### config.mk
export PLATFORM = ihp-sg13g2
export DESIGN_NAME = bcd_display_scan
export DESIGN_NICKNAME = d
export VERILOG_FILES = /design/src/rtl/clock_pkg.sv /design/src/rtl/bcd_to_7seg.sv /design/src/rtl/bcd_display_scan.sv
export SDC_FILE = /design/constraint.sdc
export NUM_CORES = 1
export LEC_CHECK = 0
export BUFFER_PORTS_ARGS = -buffer_cell sg13g2_buf_2
export CAP_MARGIN = 5
export CORE_UTILIZATION = 30
export DETAILED_ROUTE_END_ITERATION = 10
export GPL_TIMING_DRIVEN = 0
export SKIP_LAST_GASP = 1
export SLEW_MARGIN = 20
export SYNTH_ARGS = -nofsm -noshare
export SYNTH_HDL_FRONTEND = slang
export SYNTH_SLANG_ARGS = --single-unit
export TNS_END_PERCENT = 10
### constraint.sdc
create_clock -name i_clk -period 1.6 [get_ports i_clk]
set_clock_uncertainty 0.1 [all_clocks]
set_input_delay 0.08 -clock i_clk [delete_from_list [all_inputs] [get_ports i_clk]]
set_output_delay 0.08 -clock i_clk [all_outputs]
set_load 0.02 [all_outputs]
### src/rtl/clock_pkg.sv
// Shared constants for the clock display path: segment patterns and digit indices.
// No logic; no latency.
// No flow control.
package clock_pkg;

    localparam int NUM_DIGITS = 6;

    // Segment order is {g,f,e,d,c,b,a}, active-high
    localparam logic [6:0] SEG_0    = 7'h3F;
    localparam logic [6:0] SEG_1    = 7'h06;
    localparam logic [6:0] SEG_2    = 7'h5B;
    localparam logic [6:0] SEG_3    = 7'h4F;
    localparam logic [6:0] SEG_4    = 7'h66;
    localparam logic [6:0] SEG_5    = 7'h6D;
    localparam logic [6:0] SEG_6    = 7'h7D;
    localparam logic [6:0] SEG_7    = 7'h07;
    localparam logic [6:0] SEG_8    = 7'h7F;
    localparam logic [6:0] SEG_9    = 7'h6F;
    localparam logic [6:0] SEG_DASH = 7'h40;
    localparam logic [6:0] SEG_OFF  = 7'h00;

    localparam logic [2:0] IDX_HT = 3'd0;
    localparam logic [2:0] IDX_HU = 3'd1;
    localparam logic [2:0] IDX_MT = 3'd2;
    localparam logic [2:0] IDX_MU = 3'd3;
    localparam logic [2:0] IDX_ST = 3'd4;
    localparam logic [2:0] IDX_SU = 3'd5;

    typedef enum logic {
        PH_BLANK = 1'b0,
        PH_SHOW  = 1'b1
    } phase_t;

endpackage

### src/rtl/bcd_to_7seg.sv
// BCD nibble to 7-segment pattern; non-decimal nibbles render as a dash.
// Latency: combinational.
// Backpressure: none.
module bcd_to_7seg
    import clock_pkg::*;
(
    input  logic [3:0] bcd,
    input  logic       blank,
    output logic [6:0] seg
);

    always_comb begin
        seg = SEG_DASH;
        if (blank) begin
            seg = SEG_OFF;
        end else begin
            case (bcd)
                4'd0:    seg = SEG_0;
                4'd1:    seg = SEG_1;
                4'd2:    seg = SEG_2;
                4'd3:    seg = SEG_3;
                4'd4:    seg = SEG_4;
                4'd5:    seg = SEG_5;
                4'd6:    seg = SEG_6;
                4'd7:    seg = SEG_7;
                4'd8:    seg = SEG_8;
                4'd9:    seg = SEG_9;
                default: seg = SEG_DASH;
            endcase
        end
    end

endmodule

### src/rtl/bcd_display_scan.sv
// Scans a frame-coherent HH:MM:SS snapshot onto a 6-digit multiplexed 7-segment display.
// Latency: snapshot taken on the o_frame cycle; outputs are decoded from registered state.
// Backpressure: none; free-running scan, input changes wait for the next frame.
module bcd_display_scan
    import clock_pkg::*;
#(
    parameter int SCAN_DIV     = 1000,
    parameter int BLANK_CYCLES = 16,
    parameter bit LZ_BLANK     = 1'b1
) (
    input  logic       i_clk,
    input  logic       i_rst,
    input  logic [7:0] i_hh,
    input  logic [7:0] i_mm,
    input  logic [7:0] i_ss,
    output logic [6:0] o_seg,
    output logic       o_dp,
    output logic [5:0] o_dig,
    output logic       o_frame
);

    localparam int            CW       = (SCAN_DIV > 1) ? $clog2(SCAN_DIV) : 1;
    localparam logic [CW-1:0] CNT_LAST = CW'(SCAN_DIV - 1);
    localparam logic [CW-1:0] CNT_SHOW = CW'(BLANK_CYCLES);
    localparam logic [2:0]    IDX_LAST = 3'(NUM_DIGITS - 1);

    logic [CW-1:0] cnt;
    logic [2:0]    idx;
    logic [23:0]   snap;
    logic          frame_start;
    phase_t        phase;
    logic [3:0]    nib;
    logic          lz_blank;
    logic [6:0]    dec_seg;

    assign frame_start = (cnt == '0) && (idx == IDX_HT);

    always_ff @(posedge i_clk) begin
        if (i_rst) begin
            cnt  <= '0;
            idx  <= IDX_HT;
            snap <= '0;
        end else begin
            if (frame_start) begin
                snap <= {i_hh, i_mm, i_ss};
            end
            if (cnt == CNT_LAST) begin
                cnt <= '0;
                idx <= (idx == IDX_LAST) ? IDX_HT : idx + 3'd1;
            end else begin
                cnt <= cnt + 1'b1;
            end
        end
    end

    assign phase = (cnt < CNT_SHOW) ? PH_BLANK : PH_SHOW;

    always_comb begin
        nib = snap[23:20];
        case (idx)
            IDX_HT:  nib = snap[23:20];
            IDX_HU:  nib = snap[19:16];
            IDX_MT:  nib = snap[15:12];
            IDX_MU:  nib = snap[11:8];
            IDX_ST:  nib = snap[7:4];
            IDX_SU:  nib = snap[3:0];
            default: nib = snap[23:20];
        endcase
    end

    // Only a true zero is suppressed; a dash in the hours-tens slot stays visible
    assign lz_blank = LZ_BLANK && (idx == IDX_HT) && (snap[23:20] == 4'd0);

    bcd_to_7seg u_dec (
        .bcd   (nib),
        .blank (lz_blank),
        .seg   (dec_seg)
    );

    always_comb begin
        o_seg = SEG_OFF;
        o_dig = '0;
        o_dp  = 1'b0;
        if (!i_rst && phase == PH_SHOW) begin
            o_seg = dec_seg;
            o_dig = 6'd1 << idx;
            o_dp  = ((idx == IDX_HU) || (idx == IDX_MU)) && !snap[0];
        end
    end

    assign o_frame = frame_start && !i_rst;

endmodule

==> insert_results.sql, run 1 <==
INSERT INTO impl_metrics (metric_group, metric, value, unit) VALUES
('routing', 'route.metal3.wl', '3640', 'µm'),
('status', 'failed_checks', 'negative setup slack', ''),
('sta', 'timing.max_slew.rel_slack', '82.1', '%'),
('routing', 'metal4_wirelength', '222', 'µm'),
('synth', 'yosys_register_bits', '37', ''),
('routing', 'number_of_optimization_iterations_in_the_first_detailed_route_pass', '4', ''),
('routing', 'aggregate_routed_wire_length', '8510', 'µm'),
('cts', 'cts_max_level', '3', ''),
('global_route', 'grt_pass1_vias', '2309', ''),
('sta', 'fanout_violations', '0', ''),
('critical_path', 'ws_path_type', 'reg -> out', ''),
('global_route', 'grt_pass1_wl', '13900', 'µm'),
('critical_path', 'critPathLaunchType', 'flop', ''),
('place', 'preCtsSetupSlack', '-0.260', 'ns'),
('power', 'swShare', '18.4', '%'),
('sta', 'finalCritPeriodShare', '109', '%'),
('routing', 'wirelength_metal2', '4640', 'µm'),
('power', 'seqPwrFrac', '64.9', '%'),
('final_layout', 'layout.cells.most_common_list', 'sg13g2_nand2_1, sg13g2_buf_2, sg13g2_tiehi', ''),
('sta', 'maxSlewViolCount', '0', ''),
('power', 'ir_drop', '4.45', 'mV'),
('sta', 'worst_slew_pin_slew', '0.448', 'ns'),
('place', 'dpl-instance-area', '0.00478', 'mm²'),
('routing', 'via_per_inst', '5.35', ''),
('sta', 'timing_hold_violations_final', '0', ''),
('place', 'half_perimeter_wire_length_of_the_detailed_placement_result', '6460', 'µm'),
('sta', 'count_of_final_setup_violators', '18', ''),
('final_layout', 'n_antenna_cell', '0', ''),
('global_route', 'groute.usage.overall', '5.29', '%'),
('die', 'placeableCoreArea', '0.0131', 'mm²'),
('synth', 'synth.avg_cell_area', '15.2', 'µm²'),
('critical_path', 'timing.critical_path.to_type', 'primary output', ''),
('die', 'start_util', '30.9', '%'),
('cts', 'cts_root_buf', 'sg13g2_buf_4', ''),
('global_route', 'antenna_found_initial', '0', ''),
('synth', 'ys.warnings.count', '1', ''),
('die', 'die_h', '151', 'µm'),
('status', 'outcome', 'complete, but fails checks', ''),
('final_layout', 'finish.instance_area', '0.00564', 'mm²'),
('routing', 'wl_per_cell', '20.9', 'µm'),
('cts', 'tritoncts_clock_tree', 'done', ''),
('cts', 'clock-sinks', '37', ''),
('routing', 'drt.antenna.violating_nets', '0', ''),
('power', 'power_report.internal_total', '0.00170', 'W'),
('synth', 'synth_largest_area_cell', 'sg13g2_dfrbpq_1', ''),
('final_layout', 'drive_gt1_share', '20.9', '%'),
('global_route', 'largest_net_degree_at_the_start_of_global_routing', '9', ''),
('synth', 'syn_area', '0.00405', 'mm²'),
('place', 'gp_congestion', '0.488', ''),
('die', 'dieArea', '0.0229', 'mm²'),
('die', 'floorplan.tapcells', '0', ''),
('cts', 'worst_setup_hold_path_clk_slew', '0.04', 'ns'),
('power', 'switchingPower', '0.000383', 'W'),
('critical_path', 'timing.critical_path.required', '1.42', 'ns'),
('power', 'comb_power_share', '14.7', '%'),
('routing', 'dr_total_vias', '2178', ''),
('sta', 'grt_setup_unrepaired', 'true', ''),
('critical_path', 'cp_data_arrival_time', '1.57', 'ns'),
('synth', 'synth.lib_cells_used.distinct', '29', ''),
('final_layout', 'count_of_nets_after_finishing', '432', ''),
('synth', 'ys_seq_area_share', '44.7', '%'),
('worst_hold_path', 'worst_hold_path_type', 'reg -> reg', ''),
('die', 'ios', '41', ''),
('place', 'place.port_buffers', '39', ''),
('critical_path', 'worst-path-max-fanout', '6', ''),
('routing', 'drtIter0Drc', '78', ''),
('synth', 'synth.area.top_cells', 'sg13g2_dfrbpq_1, sg13g2_nand2_1, sg13g2_a21oi_1', ''),
('synth', 'synth_top_cell_area_share', '44.7', '%'),
('synth', 'synth_cells', '267', ''),
('power', 'clkPwrFrac', '20.4', '%'),
('power', 'leakagePower', '499', 'nW'),
('global_route', 'total_gr_overflow', '0', ''),
('cts', 'numCtsBuffers', '9', ''),
('flow_run', 'max_cap_violations', '0', ''),
('sta', 'timing.final.crit_period', '1.75', 'ns'),
('routing', 'detail_route.drc_violations', '0', ''),
('die', 'floorplan.rows', '30', ''),
('sta', 'final_critical_path_setup_slack', '-0.146', 'ns'),
('cts', 'worst_skew_pair.late_latency', '0.22', 'ns'),
('die', 'die_width', '151', 'µm'),
('power', 'cellPowerDensity', '369', 'mW/mm²'),
('cts', 'cts-root-to-sink-buffers', '2', ''),
('final_layout', 'mostFrequentLayoutCell', 'sg13g2_nand2_1', ''),
('sta', 'max_freq', '573', 'MHz'),
('final_layout', 'area.growth.synth_to_final', '39.2', '%');
-- cells by family after synthesis --
group	Yosys count	synth area share, %
buffers and inverters	27	8.64
AOI/OAI and AO/OA	54	13.2
DFF	37	44.7
and+or+nand+nor	132	27.0
muxes	6	2.69
other	1	0.179
xor gates and xnor gates	10	3.58
-- critical path: stages, from the launching register on --
cell and delay, ns:
sg13g2_dfrbpq_2 0.21, sg13g2_buf_8 0.09, sg13g2_mux2_1 0.16, sg13g2_a22oi_1 0.08
sg13g2_nand4_1 0.14, sg13g2_buf_4 0.11, sg13g2_buf_8 0.07, sg13g2_or2_2 0.15
sg13g2_a221oi_1 0.18, sg13g2_buf_2 0.14
-- per-stage QoR --
stage / std cells / power, W / hold WS [ns] / setup TNS [ns] / util (%)
floorplan: 303 / 0.00154 / 0.0842 / 0 / -
global route: 407 / 0.00218 / 0.212 / -4.53 / 43.0
global placement: 342 / 0.00160 / 0.153 / 0 / 35.6
finish: 407 / 0.00208 / 0.203 / -1.11 / 43.0
detailed placement: 357 / 0.00162 / 0.155 / -3.52 / 36.4
CTS: 407 / 0.00210 / 0.203 / -1.67 / 42.7
-- final timing paths --
kind	startpoint	to	slack, ns	cells past startpoint
worst min-delay path	snap[6]	snap[6]	0.20	2
worst max register to register	idx[0]	snap[13]	-0.04	11
worst min register to register	snap[6]	snap[6]	0.20	2
worst max-delay path	idx[2]	o_seg[3]	-0.15	9
-- cell type report --
type                    count  area [µm²]
tie cells                  37         269
clock buffers               9         131
flip-flops and latches     37        1810
repair buffers             94        1140
plain buffers              21         327
multi-input cells         202        1920
clock inverters             3        16.3
fillers                   842        7480
inverters                   4        21.8
-- cell usage after synthesis --
cell type	number
sg13g2_a21o_1	4
sg13g2_a21oi_1	34
sg13g2_a221oi_1	4
sg13g2_a22oi_1	5
sg13g2_and2_1	3
sg13g2_and3_1	4
sg13g2_and4_1	1
sg13g2_buf_1	6
sg13g2_buf_16	1
sg13g2_buf_2	7
sg13g2_buf_4	4
sg13g2_buf_8	5
sg13g2_dfrbpq_1	37
sg13g2_inv_1	4
sg13g2_mux2_1	6
sg13g2_nand2_1	56
sg13g2_nand2b_1	3
sg13g2_nand3_1	5
sg13g2_nand4_1	6
sg13g2_nor2_1	26
sg13g2_nor2b_1	13
sg13g2_nor2b_2	1
sg13g2_nor3_1	5
sg13g2_nor4_1	6
sg13g2_o21ai_1	7
sg13g2_or2_1	3
sg13g2_tiehi	1
sg13g2_xnor2_1	5
sg13g2_xor2_1	5
-- power groups by stage --
stage	sequential, W	clock [W]	combinational, W
global placement	0.00137	0	0.000233
global route	0.00136	0.000481	0.000342
detailed placement	0.00137	0	0.000249
floorplan	0.00136	0	0.000180
finish	0.00135	0.000424	0.000306
CTS	0.00135	0.000442	0.000301
-- metal layers --
layer,part of all wire (%),global-route usage [%]
Metal3,43,8.40
Metal4,2.6,0
Metal2,54,13.3
Metal5,0.20,0
-- flip-flops by register name, indices dropped and copies added (netlist names) --
name and flops:
idx 3, snap 24, cnt 10
-- repair_timing --
item | CTS | global route
setup buffers | 15 | 1
hold buffers | 25 | 0
pin swaps | 10 | 5
gates resized for setup | 28 | 8
setup endpoints to repair | 25 | 27
endpoints found under the hold margin | 24 | 0
Power figures use the tool's default switching activity.
==> run 2: changes to the inputs <==
- ABC_AREA: unset -> 1
- CORE_ASPECT_RATIO: unset -> 0.7
==> insert_results.sql, run 2 <==
INSERT INTO impl_metrics (metric_group, metric, value, unit) VALUES
('final_layout', 'regMostFlops', 'snap', ''),
('critical_path', 'timing.critical_path.to_type', 'primary output', ''),
('synth', 'synth.area.top_cells', 'sg13g2_dfrbpq_1, sg13g2_a21oi_1, sg13g2_nor2_1', ''),
('die', 'floorplan.rows', '25', ''),
('cts', 'cts_max_level', '3', ''),
('sta', 'timing.final.crit_period', '1.61', 'ns'),
('critical_path', 'timing.critical_path.required', '1.42', 'ns'),
('critical_path', 'depth_of_the_worst_register_to_register_path', '10', ''),
('final_layout', 'n_antenna_cell', '0', ''),
('synth', 'synth.avg_cell_area', '13.9', 'µm²'),
('sta', 'worst_slew_pin_slew', '0.225', 'ns'),
('routing', 'drtIter0Drc', '67', ''),
('cts', 'cts_root_buf', 'sg13g2_buf_4', ''),
('cts', 'tritoncts_clock_tree', 'done', ''),
('global_route', 'grt_pass1_wl', '14200', 'µm'),
('status', 'outcome', 'complete, but fails checks', ''),
('global_route', 'largest_net_degree_at_the_start_of_global_routing', '9', ''),
('sta', 'maxSlewViolCount', '0', ''),
('final_layout', 'final_util', '43.0', '%'),
('global_route', 'grt_pass1_vias', '2297', ''),
('sta', 'count_of_final_setup_violators', '2', ''),
('global_route', 'total_gr_overflow', '0', ''),
('worst_hold_path', 'hold-path-cell-count', '2', ''),
('place', 'gp_congestion', '0.508', ''),
('die', 'floorplan.tapcells', '0', ''),
('die', 'die_width', '173', 'µm'),
('synth', 'syn_area', '0.00399', 'mm²'),
('global_route', 'groute.usage.overall', '5.53', '%'),
('power', 'leakagePower', '496', 'nW'),
('final_layout', 'drive_gt1_share', '25.8', '%'),
('synth', 'synth_cell_count_leaders', 'sg13g2_inv_1, sg13g2_nor2_1, sg13g2_dfrbpq_1', ''),
('critical_path', 'cpLargestDelayFamily', 'simple AND/OR/NAND/NOR gates', ''),
('die', 'dieArea', '0.0227', 'mm²'),
('final_layout', 'mostFrequentLayoutCell', 'sg13g2_buf_2', ''),
('critical_path', 'cp_data_arrival_time', '1.43', 'ns'),
('sta', 'finalCritPeriodShare', '100', '%'),
('flow_run', 'max_cap_violations', '0', ''),
('final_layout', 'largest_register_ff_count', '24', ''),
('critical_path', 'path_buf_inv', '3', ''),
('final_layout', 'area.growth.synth_to_final', '40.1', '%'),
('cts', 'cts-root-to-sink-buffers', '2', ''),
('global_route', 'antenna_found_initial', '0', ''),
('cts', 'numCtsBuffers', '9', ''),
('sta', 'hold_slack', '0.191', 'ns'),
('power', 'cellPowerDensity', '370', 'mW/mm²'),
('sta', 'timing.max_slew.rel_slack', '91.0', '%'),
('synth', 'ys_seq_area_share', '45.5', '%'),
('place', 'dpl-instance-area', '0.00469', 'mm²'),
('sta', 'grt_setup_unrepaired', 'true', ''),
('critical_path', 'cp_common_cell', 'sg13g2_nor2_1', ''),
('power', 'ir_drop', '10.9', 'mV'),
('final_layout', 'regs_by_ff_count', 'snap (24), cnt (10), idx (3)', ''),
('critical_path', 'critical_path_depth', '10', ''),
('sta', 'max_freq', '622', 'MHz'),
('critical_path', 'critical-path-slowest-cell', 'sg13g2_dfrbpq_2', ''),
('final_layout', 'layout.cells.most_common_list', 'sg13g2_buf_2, sg13g2_inv_1, sg13g2_tiehi', ''),
('final_layout', 'fillCellCount', '812', ''),
('cts', 'worst_skew_pair.late_latency', '0.23', 'ns'),
('synth', 'synth.lib_cells_used.distinct', '26', ''),
('place', 'half_perimeter_wire_length_of_the_detailed_placement_result', '6760', 'µm'),
('cts', 'clock-sinks', '37', ''),
('sta', 'setup_total_negative_slack', '-0.00903', 'ns'),
('synth', 'yosys_register_bits', '37', ''),
('synth', 'synth_largest_area_cell', 'sg13g2_dfrbpq_1', ''),
('routing', 'metal4_wirelength', '179', 'µm'),
('synth', 'synth_ff_type', 'sg13g2_dfrbpq_1', ''),
('synth', 'ys.warnings.count', '1', ''),
('final_layout', 'count_of_nets_after_finishing', '456', ''),
('die', 'ios', '41', ''),
('routing', 'wl_per_cell', '21.1', 'µm'),
('synth', 'synth_top_cell_area_share', '45.5', '%'),
('critical_path', 'worst-path-max-fanout', '7', ''),
('sta', 'timing_hold_violations_final', '0', ''),
('status', 'failed_checks', 'negative setup slack', ''),
('critical_path', 'ws_path_type', 'reg -> out', ''),
('critical_path', 'cpPeakStageDelay', '0.22', 'ns'),
('place', 'place.port_buffers', '40', ''),
('synth', 'synth.most_common_cell', 'sg13g2_inv_1', ''),
('synth', 'synth_cells', '286', ''),
('power', 'total_power', '0.00207', 'W'),
('routing', 'dr_total_vias', '2183', ''),
('routing', 'aggregate_routed_wire_length', '9110', 'µm'),
('sta', 'final_critical_path_setup_slack', '-0.00747', 'ns'),
('routing', 'number_of_optimization_iterations_in_the_first_detailed_route_pass', '4', ''),
('die', 'start_util', '30.7', '%'),
('routing', 'detail_route.drc_violations', '0', ''),
('routing', 'drt.antenna.violating_nets', '0', ''),
('critical_path', 'cp_cell_sequence', 'buf_16 -> nand3_1 -> nor2_1 -> nor2_1 -> nand2_2 -> nor2_2 -> o21ai_1 -> buf_1 -> a21oi_2 -> buf_8', ''),
('sta', 'fanout_violations', '0', ''),
('worst_hold_path', 'worst_hold_path_type', 'reg -> reg', ''),
('routing', 'route.metal3.wl', '4180', 'µm'),
('routing', 'via_per_inst', '5.06', ''),
('cts', 'worst_setup_hold_path_clk_slew', '0.04', 'ns'),
('critical_path', 'critPathLaunchType', 'flop', ''),
('die', 'placeableCoreArea', '0.0130', 'mm²'),
('routing', 'wirelength_metal2', '4750', 'µm'),
('final_layout', 'finish.instance_area', '0.00558', 'mm²'),
('die', 'die_h', '131', 'µm');
run 2: path summary, 6_finish.rpt:
path,startpoint,endpoint,slack [ns]
worst max-delay path,idx[0],o_seg[5],-0.007
worst min-delay path,snap[18],snap[18],0.19
worst max register to register,cnt[7],snap[4],0.16
worst min register to register,snap[18],snap[18],0.19
run 2: final cells by class:
| type | count | area, µm² | area share [%] |
|---|---|---|---|
| Clock buffer | 9 | 131 | 2.34 |
| Sequential cell | 37 | 1820 | 32.6 |
| Tie cell | 37 | 269 | 4.81 |
| Multi-Input combinational cell | 192 | 1760 | 31.5 |
| Inverter | 45 | 298 | 5.33 |
| Clock inverter | 3 | 16.3 | 0.292 |
| Buffer | 8 | 78.0 | 1.40 |
| Timing Repair Buffer | 100 | 1210 | 21.7 |
run 2: power breakdown:
group,switching [W],internal (W)
Clock,0.000221,0.000212
Combinational,0.000148,0.000126
Sequential,0.0000262,0.00133
Total,0.000396,0.00167
run 2: repair_timing:
item | in CTS | in global routing
setup endpoints to repair | 16 | 9
pin swaps | 11 | 14
hold buffers | 25 | 0
setup buffers | 11 | 13
endpoints found under the hold margin | 27 | 0
resized for setup | 30 | 13
cloned | 0 | 0
run 2: worst reg2reg max path, stage delays in order, from the launching register on:
cell             delay, ns
sg13g2_dfrbpq_1       0.19
sg13g2_nor2_1         0.07
sg13g2_nand3_1        0.10
sg13g2_nor3_2         0.10
sg13g2_nand4_1        0.10
sg13g2_buf_2          0.10
sg13g2_buf_1          0.08
sg13g2_buf_2          0.09
sg13g2_buf_1          0.16
sg13g2_o21ai_1        0.16
sg13g2_a21oi_1        0.06
run 2: metal layers:
layer	global-route usage (%)	part of all wire, %
Metal2	12.8	52
Metal3	9.58	46
Metal4	0	2.0
Metal5	0	0
run 2: through the flow:
step	std cells	setup WS, ns
2_1_floorplan	322	0.405
3_3_place_gp	362	0.243
3_5_place_dp	373	-0.179
4_1_cts	418	-0.0327
5_1_grt	431	-0.126
6_report	431	-0.00747
run 2: kinds of logic (layout without fill, tap and decap cells):
| logic type | count (synthesis) | after routing | synth area share [%] |
|---|---|---|---|
| AOI/OAI and AO/OA | 61 | 61 | 14.0 |
| buffers and inverters | 56 | 165 | 11.7 |
| other | 1 | 37 | 0.182 |
| DFF | 37 | 37 | 45.5 |
| and+or+nand+nor | 131 | 131 | 28.6 |
==> run 3: changes to the inputs <==
- ABC_AREA: 1 -> unset
- clock period: 1.6 -> 1.9 ns (I/O delays scaled with it)
==> insert_results.sql, run 3 (synthesized netlist as in run 1, its figures left out) <==
INSERT INTO impl_metrics (metric_group, metric, value, unit) VALUES
('status', 'outcome', 'complete, no violations', ''),
('routing', 'number_of_optimization_iterations_in_the_first_detailed_route_pass', '4', ''),
('sta', 'hold_slack', '0.00806', 'ns'),
('final_layout', 'fillCellCount', '819', ''),
('sta', 'worst_slew_pin_slew', '0.314', 'ns'),
('final_layout', 'n_antenna_cell', '0', ''),
('critical_path', 'cp_cell_sequence', 'buf_8 -> buf_8 -> mux2_1 -> a221oi_1 -> nor2b_2 -> nand2_1 -> a221oi_1 -> buf_2', ''),
('critical_path', 'cpPeakStageDelay', '0.24', 'ns'),
('cts', 'cts_root_buf', 'sg13g2_buf_4', ''),
('final_layout', 'finish.instance_area', '0.00553', 'mm²'),
('power', 'leakagePower', '503', 'nW'),
('final_layout', 'regs_by_ff_count', 'snap (24), cnt (10), idx (3)', ''),
('cts', 'cts-root-to-sink-buffers', '2', ''),
('critical_path', 'cpLargestDelayFamily', 'compound AO/OA/AOI/OAI gates', ''),
('global_route', 'largest_net_degree_at_the_start_of_global_routing', '9', ''),
('cts', 'tritoncts_clock_tree', 'done', ''),
('power', 'total_power', '0.00176', 'W'),
('critical_path', 'worst-path-max-fanout', '8', ''),
('final_layout', 'largest_register_ff_count', '24', ''),
('final_layout', 'drive_gt1_share', '20.7', '%'),
('cts', 'worst_skew_pair.late_latency', '0.23', 'ns'),
('critical_path', 'timing.rr.start', 'idx[2]', ''),
('critical_path', 'timing.critical_path.required', '1.70', 'ns'),
('power', 'cellPowerDensity', '319', 'mW/mm²'),
('critical_path', 'ws_path_type', 'reg -> out', ''),
('sta', 'count_of_final_setup_violators', '0', ''),
('global_route', 'antenna_found_initial', '0', ''),
('sta', 'max_freq', '557', 'MHz'),
('critical_path', 'path_buf_inv', '3', ''),
('final_layout', 'final_util', '42.3', '%'),
('routing', 'wl_per_cell', '21.9', 'µm'),
('power', 'ir_drop', '3.25', 'mV'),
('critical_path', 'critical-path-slowest-cell', 'sg13g2_dfrbpq_2', ''),
('sta', 'timing_hold_violations_final', '0', ''),
('die', 'floorplan.rows', '25', ''),
('cts', 'clock-sinks', '37', ''),
('global_route', 'total_gr_overflow', '0', ''),
('place', 'half_perimeter_wire_length_of_the_detailed_placement_result', '6940', 'µm'),
('final_layout', 'layout.cells.most_common_list', 'sg13g2_nand2_1, sg13g2_buf_2, sg13g2_tiehi', ''),
('die', 'floorplan.tapcells', '0', ''),
('final_layout', 'regArea', '0.00182', 'mm²'),
('sta', 'timing.max_slew.rel_slack', '87.5', '%'),
('final_layout', 'regMostFlops', 'snap', ''),
('critical_path', 'cp_data_arrival_time', '1.60', 'ns'),
('die', 'die_width', '174', 'µm'),
('routing', 'drtIter0Drc', '102', ''),
('place', 'gp_congestion', '0.506', ''),
('cts', 'cts_max_level', '3', ''),
('routing', 'via_per_inst', '5.42', ''),
('cts', 'worst_setup_hold_path_clk_slew', '0.04', 'ns'),
('routing', 'wirelength_metal2', '4240', 'µm'),
('routing', 'dr_total_vias', '2199', ''),
('global_route', 'grt_pass1_vias', '2402', ''),
('routing', 'detail_route.drc_violations', '0', ''),
('routing', 'route.metal3.wl', '4460', 'µm'),
('final_layout', 'multi_input_area', '0.00192', 'mm²'),
('die', 'placeableCoreArea', '0.0131', 'mm²'),
('sta', 'finalCritPeriodShare', '94.6', '%'),
('critical_path', 'timing.critical_path.to_type', 'primary output', ''),
('routing', 'aggregate_routed_wire_length', '8910', 'µm'),
('sta', 'timing.final.crit_period', '1.80', 'ns'),
('global_route', 'grt_pass1_wl', '14500', 'µm'),
('die', 'dieArea', '0.0230', 'mm²'),
('worst_hold_path', 'worst_hold_path_type', 'in -> reg', ''),
('sta', 'maxSlewViolCount', '0', ''),
('worst_hold_path', 'worstHoldStart', 'i_rst', ''),
('routing', 'metal4_wirelength', '190', 'µm'),
('critical_path', 'timing.critical_path.from', 'idx[1]', ''),
('routing', 'drt.antenna.violating_nets', '0', ''),
('flow_run', 'max_cap_violations', '0', ''),
('place', 'place.port_buffers', '39', ''),
('final_layout', 'area.growth.synth_to_final', '36.3', '%'),
('cts', 'numCtsBuffers', '9', ''),
('die', 'ios', '41', ''),
('sta', 'grt_setup_unrepaired', 'true', ''),
('die', 'die_h', '132', 'µm'),
('die', 'start_util', '31.0', '%'),
('global_route', 'groute.usage.overall', '5.47', '%'),
('final_layout', 'mostFrequentLayoutCell', 'sg13g2_nand2_1', ''),
('critical_path', 'critPathLaunchType', 'flop', ''),
('final_layout', 'count_of_nets_after_finishing', '431', ''),
('place', 'dpl-instance-area', '0.00478', 'mm²'),
('sta', 'fanout_violations', '0', '');
run 3: repair_timing:
item	CTS	global route
endpoints found under the hold margin	24	0
hold buffers	25	0
setup buffers	5	11
resized for setup	13	22
pin swaps	3	13
endpoints found under the setup margin	26	9
run 3: area by class of cell:
class	count	share of cell area, %
plain buffers	19	4.69
clock buffers	9	2.36
clock inverters	3	0.295
inverters	4	0.427
multi-input cells	202	34.7
flip-flops and latches	37	32.9
tie cells	37	4.86
repair buffers	95	19.8
run 3: worst paths after layout:
kind / cells past startpoint / endpoint / slack [ns]
hold / removal: 2 / snap[14] / 0.008
setup / recovery: 8 / o_seg[5] / 0.10
setup reg to reg: 10 / snap[15] / 0.16
hold reg to reg: 2 / snap[14] / 0.20
run 3: report_power, final:
group	internal, W	switching [W]	total (W)
clock	0.000178	0.000186	0.000364
sequential	0.00112	0.0000255	0.00114
combinational	0.000137	0.000120	0.000256
total	0.00143	0.000331	0.00176
run 3: worst register-to-register path: stages, from the launching register on:
cell and delay [ns]:
sg13g2_dfrbpq_2 0.22, sg13g2_buf_8 0.10, sg13g2_buf_8 0.08, sg13g2_buf_8 0.08
sg13g2_nor3_2 0.11, sg13g2_buf_1 0.13, sg13g2_and4_1 0.20, sg13g2_buf_8 0.10
sg13g2_nand2_1 0.05, sg13g2_a21oi_1 0.06, sg13g2_dlygate4sd3_1 0.38
run 3: layer usage:
| metal | vias up | global-route usage [%] | share of wire (%) |
|---|---|---|---|
| Metal4 | 2 | 0 | 2.1 |
| Metal2 | 992 | 12.4 | 48 |
| Metal1 | 1166 | - | - |
| Metal5 | - | 0 | 0.20 |
| Metal3 | 39 | 9.74 | 50 |
run 3: metrics by stage:
step	std cells	setup TNS [ns]	setup WS (ns)
global route	406	-0.0568	-0.0287
floorplan	303	0	0.497
CTS	399	0	0.0216
detailed placement	357	-0.643	-0.0638
finish	406	0	0.103
global placement	342	0	0.346
